===== config.mk =====
export PLATFORM = asap7
export DESIGN_NAME = key_debounce_8
export DESIGN_NICKNAME = d
export VERILOG_FILES = /design/src/rtl/key_pkg.sv /design/src/rtl/debounce_cell.sv /design/src/rtl/key_debounce_8.sv
export SDC_FILE = /design/constraint.sdc
export NUM_CORES = 1
export LEC_CHECK = 0
export ABC_CLOCK_PERIOD_IN_PS = 420
export BUFFER_PORTS_ARGS = -buffer_cell BUFx2_ASAP7_75t_R
export CAP_MARGIN = 30
export CORE_ASPECT_RATIO = 0.7
export CORE_UTILIZATION = 62
export CORNER = TC
export CTS_CLUSTER_DIAMETER = 25
export DETAILED_ROUTE_END_ITERATION = 6
export PLACE_DENSITY = 0.78
export SLEW_MARGIN = 20
export SYNTH_ARGS = -nofsm -noshare
export SYNTH_HDL_FRONTEND = slang
export SYNTH_SLANG_ARGS = --single-unit

===== constraint.sdc =====
# times in ps, capacitances in fF
create_clock -name clk -period 420 [get_ports clk]
set_input_delay 84 -clock clk [delete_from_list [all_inputs] [get_ports clk]]
set_output_delay 84 -clock clk [all_outputs]
set_load 0.5 [all_outputs]

===== src/rtl/key_pkg.sv =====
// key_pkg: shared key-input constants and configuration check for the key debouncer and encoder.
package key_pkg;
    localparam int NUM_KEYS    = 8;
    localparam int CNT_MAX_DEF = 500000;
    localparam int CNT_W_DEF   = 20;

    function automatic bit cnt_fits(input int cnt_max, input int cnt_w);
        return cnt_max >= 2 && cnt_w > 0 && cnt_w < 62 &&
               (longint'(cnt_max) - 1) < (longint'(1) << cnt_w);
    endfunction
endpackage


===== src/rtl/debounce_cell.sv =====
// debounce_cell: one channel with 2-flop sync, stability counter, level and press pulse.
// Release pulse output exists only when KEY_RELEASE_PULSE_EN is defined.
import key_pkg::*;

module debounce_cell #(
    parameter int CNT_MAX = CNT_MAX_DEF,
    parameter int CNT_W   = CNT_W_DEF
) (
    input  logic clk,
    input  logic rst,
    input  logic key_in,
    output logic level,
    output logic level_nxt,
    output logic press
`ifdef KEY_RELEASE_PULSE_EN
    ,
    output logic rel
`endif
);
    logic             sync1, sync2;
    logic [CNT_W-1:0] cnt;
    logic             differ, term;

    assign differ    = sync2 != level;
    assign term      = cnt == CNT_W'(CNT_MAX - 1);
    assign level_nxt = (differ && term) ? sync2 : level;

    always_ff @(posedge clk) begin
        if (rst) begin
            sync1 <= 1'b0;
            sync2 <= 1'b0;
            cnt   <= '0;
            level <= 1'b0;
            press <= 1'b0;
`ifdef KEY_RELEASE_PULSE_EN
            rel   <= 1'b0;
`endif
        end else begin
            sync1 <= key_in;
            sync2 <= sync1;
            // any agreement or an accepted change restarts the count
            cnt   <= (differ && !term) ? cnt + 1'b1 : '0;
            level <= level_nxt;
            press <= level_nxt & ~level;
`ifdef KEY_RELEASE_PULSE_EN
            rel   <= ~level_nxt & level;
`endif
        end
    end
endmodule


===== src/rtl/key_debounce_8.sv =====
// key_debounce_8: eight independent debounced key channels feeding the priority encoder.
// Defining KEY_RELEASE_PULSE_EN adds the key_release pulse output.
import key_pkg::*;

module key_debounce_8 #(
    parameter int CNT_MAX = CNT_MAX_DEF,
    parameter int CNT_W   = CNT_W_DEF
) (
    input  logic                clk,
    input  logic                rst,
    input  logic [NUM_KEYS-1:0] key_in,
    output logic [NUM_KEYS-1:0] key_out,
    output logic [NUM_KEYS-1:0] key_press,
`ifdef KEY_RELEASE_PULSE_EN
    output logic [NUM_KEYS-1:0] key_release,
`endif
    output logic                key_any
);
    logic [NUM_KEYS-1:0] lvl_nxt;

    if (!cnt_fits(CNT_MAX, CNT_W)) begin : g_bad_cfg
        $error("key_debounce_8: CNT_MAX must be >= 2 and CNT_MAX-1 must fit in CNT_W bits");
    end

    for (genvar i = 0; i < NUM_KEYS; i++) begin : g_ch
        debounce_cell #(.CNT_MAX(CNT_MAX), .CNT_W(CNT_W)) u_cell (
            .clk       (clk),
            .rst       (rst),
            .key_in    (key_in[i]),
            .level     (key_out[i]),
            .level_nxt (lvl_nxt[i]),
            .press     (key_press[i])
`ifdef KEY_RELEASE_PULSE_EN
            ,
            .rel       (key_release[i])
`endif
        );
    end

    // taken from next-state levels so key_any moves with key_out
    always_ff @(posedge clk) begin
        key_any <= rst ? 1'b0 : |lvl_nxt;
    end
endmodule

Word level (Yosys, flattened, before mapping)
Index checks and enable logic that the tools add are counted.
{"block": "word_totals", "elab_cells": 130, "in_bits": 10, "regBits": 193}
{"block": "op_classes", "n_bitwise": 24, "n_eq_ne": 16, "addsub": 8, "muxes": 8, "reduce_logical": 33}
{"op": "$add A20 B1 Y20 const B", "count": 8}
{"op": "$eq A20 B19 Y1 const B", "count": 8}
{"op": "$logic_and A1 B1 Y1", "count": 16}
{"op": "$not A1 Y1", "count": 16}
{"op": "$reduce_or A2 Y1", "count": 8}
{"op": "$and A1 B1 Y1", "count": 8}
{"op": "$logic_not A1 Y1", "count": 8}
{"op": "$mux W1", "count": 8}
{"op": "$ne A1 B1 Y1", "count": 8}
{"op": "$reduce_or A8 Y1", "count": 1}

Depth between registers and ports, before layout
Gate-level depths: netlist of run 1.
{"block": "depth", "word_depth": 5, "mapped_depth": 8, "ltp_nobuf": 6}

Cells and area by module
A second synthesis of run 1 with hierarchy kept.
{"block": "unflattened", "hier_cells": 910, "area_unflattened_um2": 126.656}
{"module": "debounce_cell", "instances": 8, "area_each_um2": 15.746, "seq_area_each_um2": 6.998, "cells_each": 113}
{"module": "key_debounce_8", "instances": 1, "area_each_um2": 0.685, "seq_area_each_um2": 0.292, "cells_each": 6}

Least setup slack after synthesis of run 1
Ideal clock, no wire load.
{"block": "synth_timing", "path_type": "reg-to-reg", "from": "register g_ch[4].u_cell.cnt[0]", "to": "register g_ch[4].u_cell.cnt[18]", "slack_ps": 55.5, "arrival_ps": 344.4, "path_stages_with_launch": 9, "path_cell_list": "DFFHQNx1 OR5x1 BUFx6f OR5x1 BUFx6f OR4x2 OR4x1 NAND2x1 AND3x2"}
{"block": "synth_via", "elab_chain_len": 5}
{"element": "start: declaration", "line": "debounce_cell.sv:21", "rtl": "logic [CNT_W-1:0] cnt;"}
{"element": "start signal: assignment", "line": "debounce_cell.sv:42", "rtl": "cnt <= (differ && !term) ? cnt + 1'b1 : '0;"}
{"element": "branches (longest 5 deep; another with $add A20 B1 Y20)"}
Parallel ways; which one is timed is not known.
A chain may end at the register's enable or synchronous reset.

Final worst setup path of run 1
{"block": "layout_timing", "from": "register g_ch[7].u_cell.cnt[0]", "to": "register g_ch[7].u_cell.cnt[19]"}
{"block": "layout_via", "elab_chain_len": 5}
{"element": "start: declaration", "line": "debounce_cell.sv:21"}
{"element": "start signal: assignment", "line": "debounce_cell.sv:42"}
{"element": "branches (longest 5 deep; another with $add A20 B1 Y20)"}
Parallel ways; which one is timed is not known.

==> results of run 1 <==
==> routing by layer <==
layer  share of wire [%]  vias to the layer above
M7                     0                        -
M6                     0                        0
M5                   1.7                        0
M4                   6.9                       35
M3                    48                      302
M2                    43                     3931
M1                     -                     2977
==> report_power, final <==
part,switching (mW),leakage (nW),internal [mW],total (mW)
Sequential,0.00258,42.3,0.546,0.549
Combinational,0.00790,67.3,0.00625,0.0142
Clock,0.193,8.01,0.253,0.446
Total,0.204,118,0.806,1.01
==> Yosys cell counts (all sizes together) <==
library cell,n
OR2,34
AOI22,2
AND2,58
AND3,126
XNOR2,10
OR3,53
AO21,3
NOR2,21
OR5,23
AND4,18
OA21,1
AOI21,3
INV,54
DFFHQN,193
XOR2,38
OR4,31
NAND3,7
OAI21,36
AOI211,1
BUF,38
NOR3,8
OA211,5
AND5,11
AO31,2
NAND2,81
==> sequential cells by signal (all words and copies together), names as in the netlist <==
name / flops
g_ch.u_cell.press: 8
g_ch.u_cell.sync1: 8
key_any: 1
g_ch.u_cell.sync2: 8
g_ch.u_cell.cnt: 160
g_ch.u_cell.level: 8
==> cells by family (layout without fill, tap and decap cells) <==
group / Yosys count / count (layout)
AOI/OAI and AO/OA: 53 / 53
xor gates and xnor gates: 48 / 48
buffers and inverters: 92 / 119
DFF: 193 / 193
and+or+nand+nor: 471 / 471
==> worst max-delay path: stages, from the launching register on <==
cell and delay (ps):
DFFHQNx1 69, OR5x1 67, OR5x1 68, OR5x1 65, OR3x1 39, XOR2x2 36
AND2x2 19
==> stage by stage <==
stage | util, % | setup WS (ps) | power [mW]
floorplan | - | 55.48 | 0.5800
global placement | 64.88 | 51.88 | 0.5825
detailed placement | 64.88 | 43.49 | 0.5827
CTS | 67.79 | 43.14 | 1.015
global route | 67.79 | 33.34 | 1.030
finish | 67.79 | 41.22 | 1.010
==> final cells by class <==
class                           instances  area [µm²]
Tap cell                               84       2.449
Inverter                               54       2.362
Clock buffer                           24       4.972
Clock inverter                          6      0.4957
Multi-Input combinational cell        572       58.20
Timing Repair Buffer                   35       2.683
Sequential cell                       193       56.28
Fill cell                             897       60.55
==> path summary, 6_finish.rpt <==
kind	to	cells after the start
setup / recovery	g_ch[7].u_cell.cnt[19]	6
hold reg to reg	g_ch[4].u_cell.sync2	1
hold / removal	g_ch[1].u_cell.sync1	2
setup reg to reg	g_ch[7].u_cell.cnt[19]	6
==> run_results.csv, run 1 <==
group,metric,value,unit
outcome,status,"finished clean",
place,dp.cells,938,
min_path,hp-class,"in2reg",
setup_path,worstSetupStartpoint,"g_ch[7].u_cell.cnt[0]",
setup_path,cp_max_fo,7,
detailed_routing,ant_nets,0,
global_routing,overflow,0,
global_routing,grt_use_m4,2.616,%
sta,worst_pin_slew,132.3,ps
detailed_routing,dr_wl_m3,839,µm
sta,fmax,2640,MHz
synthesis,netlist_instances,857,
global_routing,grt_use_m3,17.10,%
flow_run,maxCapViolations,0,
synthesis,syn_area,119.8,µm²
synthesis,synth_seq_cells,193,
detailed_routing,vias_per_cell,7.485,
synthesis,yosysSeqAreaShare,46.98,%
global_routing,grt_pass1_vias,6735,
sta,fin_crit,378.8,ps
synthesis,synth_nets,867,
global_routing,grt_pass1_wl,2973,µm
place,routabilityCongestion,0.5583,
cts,numClockSinks,193,
min_path,hp-start,"key_in[1]",
sta,whs,15.87,ps
cts,tritoncts,"built",
detailed_routing,drt_iter0_markers,216,
global_routing,gr-usage-m2,21.32,%
cts,clk_latency,86,ps
sta,rsz0062_at_grt,"no",
detailed_routing,wl,1756,µm
synthesis,synth_cell_types,31,
setup_path,ff2ff_setup_slack,41,ps
detailed_routing,vias,7245,
synthesis,synth_comb_area_leader,"simple AND/OR/NAND/NOR gates",
setup_path,critPathLaunchType,"flop",
final_layout,fin_nets,883,
sta,fin_tns_setup,0,ps
detailed_routing,wire_per_inst,1.814,µm
detailed_routing,wl_m2,763,µm
place,portBuffers,26,
final_layout,drive_gt1_share,24.43,%
sta,setup_viol_count_final,0,
cts,cts_setup_buffers,0,
sta,slew_headroom,58.67,%
setup_path,worst_ep_arrival_time,450,ps
die,num_io_pins,27,
global_routing,grt.busiest_layer,"M2",
power_and_ir_drop,p_per_area,7922,mW/mm²
cts,cts.clk_slew.worst_paths,19,ps
die,core,188.0,µm²
place,place_area,122.0,µm²
die,rows,42,
final_layout,area_growth,6.390,%
final_layout,fin_cells,968,
synthesis,avgSynthCellArea,0.1398,µm²
sta,finalCritPeriodShare,90.19,%
synthesis,ys_warn_count,1,
cts,ctsResizeCount,0,
synthesis,synth_compound_area_share,5.368,%
sta,skew,6.534,ps
detailed_routing,first_pass_iters,4,
place,post-dp-hpwl,1289,µm
synthesis,synth_fa_ha_area_share,0,%
detailed_routing,dr_wl_m4,122,µm
synthesis,synth.area.top_cells,"DFFHQNx1 47%, AND3x1 9.1%, NAND2x1 5.9%, XOR2x2 5.1%, AND2x2 4.2%",
power_and_ir_drop,p_leak,117.6,nW
synthesis,synth_xor_xnor_area_share,6.426,%
cts,cts_buffers,17,
cts,htree_levels,4,
global_routing,grt_max_degree,21,
setup_path,setup.worst_path.class,"reg2reg",
cts,clockRootBuffer,"BUFx4",
cts,ctsHoldBuffers,0,
synthesis,synth_simple_gate_area_share,36.79,%
die,start_util,63.72,%
final_layout,final_area,127.4,µm²
setup_path,cp-end-kind,"flop",
synthesis,synth_top_area_share,46.98,%
final_layout,n_antenna_cell,0,
synthesis,yosys.area.top_type,"DFFHQNx1",
power_and_ir_drop,peakVddDrop,8.083,mV
die,die_x,18.61,µm
detailed_routing,drc,0,
die,die_area,253.7,µm²
setup_path,rr_startpoint,"g_ch[7].u_cell.cnt[0]",
final_layout,final_cell_mix,"193 x DFFHQNx1, 125 x AND3x1, 81 x NAND2x1, 58 x AND2x2, 54 x INVx1",
sta,hold_viol,0,
sta,slew_viol_final,0,
die,die_h,13.63,µm
global_routing,grt_usage,8.805,%
setup_path,cp.required,491,ps
final_layout,final_common_cell,"DFFHQNx1",
cts,clock_path_buffers,2,
(Power assumes the default switching activity.)
==> run 2: changes to the inputs <==
--- a/config.mk
+++ b/config.mk
@@ -7,13 +7,13 @@
 export LEC_CHECK = 0
 export ABC_CLOCK_PERIOD_IN_PS = 420
 export BUFFER_PORTS_ARGS = -buffer_cell BUFx2_ASAP7_75t_R
-export CAP_MARGIN = 30
+export CAP_MARGIN = 20
 export CORE_ASPECT_RATIO = 0.7
-export CORE_UTILIZATION = 62
+export CORE_UTILIZATION = 50
 export CORNER = TC
 export CTS_CLUSTER_DIAMETER = 25
 export DETAILED_ROUTE_END_ITERATION = 6
-export PLACE_DENSITY = 0.78
+export PLACE_DENSITY = 0.65
 export SLEW_MARGIN = 20
 export SYNTH_ARGS = -nofsm -noshare
 export SYNTH_HDL_FRONTEND = slang
==> run_results.csv, run 2 (same netlist as run 1, synthesis figures left out) <==
group,metric,value,unit
detailed_routing,wire_per_inst,1.797,µm
power_and_ir_drop,peakVddDrop,3.274,mV
setup_path,cp_max_fo,7,
die,num_io_pins,27,
global_routing,overflow,0,
sta,hold_viol,0,
cts,ctsHoldBuffers,0,
sta,fmax,2660,MHz
setup_path,slowest_stage,"DFFHQNx1",
sta,fin_crit,375.9,ps
power_and_ir_drop,p_per_area,7787,mW/mm²
detailed_routing,vias_per_cell,7.360,
detailed_routing,vias,7191,
final_layout,final_cell_mix,"193 x DFFHQNx1, 125 x AND3x1, 81 x NAND2x1, 58 x AND2x2, 54 x INVx1",
die,die_area,306.5,µm²
place,post-dp-hpwl,1271,µm
final_layout,final_area,127.5,µm²
detailed_routing,first_pass_iters,3,
detailed_routing,wl,1756,µm
die,die_x,20.50,µm
cts,cts_buffers,17,
final_layout,final_common_cell,"DFFHQNx1",
global_routing,grt_usage,7.165,%
sta,slew_headroom,55.93,%
global_routing,grt_pass1_wl,2942,µm
global_routing,grt_pass1_vias,6716,
setup_path,slowest_delay,68,ps
flow_run,maxCapViolations,0,
cts,tritoncts,"built",
cts,clock_path_buffers,2,
final_layout,area_growth,6.451,%
setup_path,crit_buf_inv,0,
final_layout,n_antenna_cell,0,
power_and_ir_drop,p_leak,116.7,nW
setup_path,cpMostUsedCell,"OR5x1",
setup_path,setup.worst_path.class,"reg2reg",
min_path,hp-class,"in2reg",
detailed_routing,ant_nets,0,
setup_path,crit_chain,"OR5x1 -> OR5x1 -> OR5x1 -> OR3x1 -> XOR2x2 -> AND2x2",
die,die_h,14.95,µm
outcome,status,"finished clean",
place,place_area,122.1,µm²
place,routabilityCongestion,0.5523,
place,portBuffers,26,
sta,setup_viol_count_final,0,
final_layout,largest_reg_flops,160,
sta,skew,6.708,ps
cts,ctsResizeCount,0,
die,start_util,51.11,%
setup_path,critPathLaunchType,"flop",
setup_path,worst_ep_arrival_time,447,ps
cts,cts_setup_buffers,0,
sta,finalCritPeriodShare,89.51,%
die,core,234.4,µm²
final_layout,largest-register,"g_ch.u_cell.cnt",
cts,cts.clk_slew.worst_paths,21,ps
cts,clk_latency,87,ps
die,rows,47,
cts,htree_levels,4,
final_layout,fin_nets,881,
sta,slew_viol_final,0,
setup_path,crit_family,"simple AND/OR/NAND/NOR gates",
sta,rsz0062_at_grt,"no",
sta,worst_pin_slew,141.0,ps
final_layout,drive_gt1_share,24.35,%
setup_path,cp-end-kind,"flop",
cts,numClockSinks,193,
global_routing,grt_max_degree,21,
setup_path,cp.required,491,ps
sta,fin_tns_setup,0,ps
cts,clockRootBuffer,"BUFx4",
detailed_routing,drc,0,
detailed_routing,drt_iter0_markers,129,
[run 2: cell types whose count changed in the layout (fill, tap and decap cells not counted)]
cell and change:
INVx5 +1, BUFx2 -2, BUFx10 +2, CKINVDCx6p67 +1, INVx6 +1, BUFx3 -2, BUFx24 -2
[run 2: worst reg2reg max path: stages, from the launching register on]
cell	delay, ps
DFFHQNx1	68
OR5x1	67
OR5x1	68
OR5x1	65
OR3x1	39
XOR2x2	35
AND2x2	19
[run 2: stage by stage]
stage          total power, mW  util, %  setup slack, ps  instances  hold slack (ps)
2_1_floorplan           0.5800        -            55.48        857            48.86
3_3_place_gp            0.5824    52.10            51.30        946            49.17
3_5_place_dp            0.5827    52.10            44.87        946            49.63
4_1_cts                 0.9997    54.41            45.09        977            12.99
5_1_grt                  1.015    54.41            33.65        977            7.665
6_report                0.9929    54.41            44.08        977            13.95
[run 2: layout make-up]
type | count | area [µm²]
clock inverters | 9 | 1.064
fillers | 1103 | 106.8
repair buffers | 33 | 2.508
multi-input cells | 572 | 58.20
flip-flops and latches | 193 | 56.28
clock buffers | 22 | 4.359
inverters | 54 | 2.362
well taps | 94 | 2.741
[run 2: report_power, final]
group	leakage [nW]	total (mW)	switching, mW	internal (mW)
logic	66.9	0.0142	0.00796	0.00618
clock network	7.52	0.430	0.204	0.226
registers	42.3	0.548	0.00245	0.546
total	117	0.993	0.214	0.778
[run 2: final timing paths]
kind / start / to / slack [ps] / cells past startpoint
worst max-delay path: g_ch[7].u_cell.cnt[0] / g_ch[7].u_cell.cnt[19] / 44 / 6
worst max register to register: g_ch[7].u_cell.cnt[0] / g_ch[7].u_cell.cnt[19] / 44 / 6
worst min register to register: g_ch[7].u_cell.sync1 / g_ch[7].u_cell.sync2 / 43 / 1
worst min-delay path: key_in[6] / g_ch[6].u_cell.sync1 / 14 / 2
[run 2: metal layers]
layer | vias up | GRT usage, % | wire length, µm
M1 | 2974 | - | -
M6 | 0 | 0 | 0
M5 | 0 | 1.664 | 28
M4 | 38 | 2.211 | 118
M3 | 285 | 13.15 | 806
M7 | - | 0 | 0
M2 | 3894 | 18.12 | 802
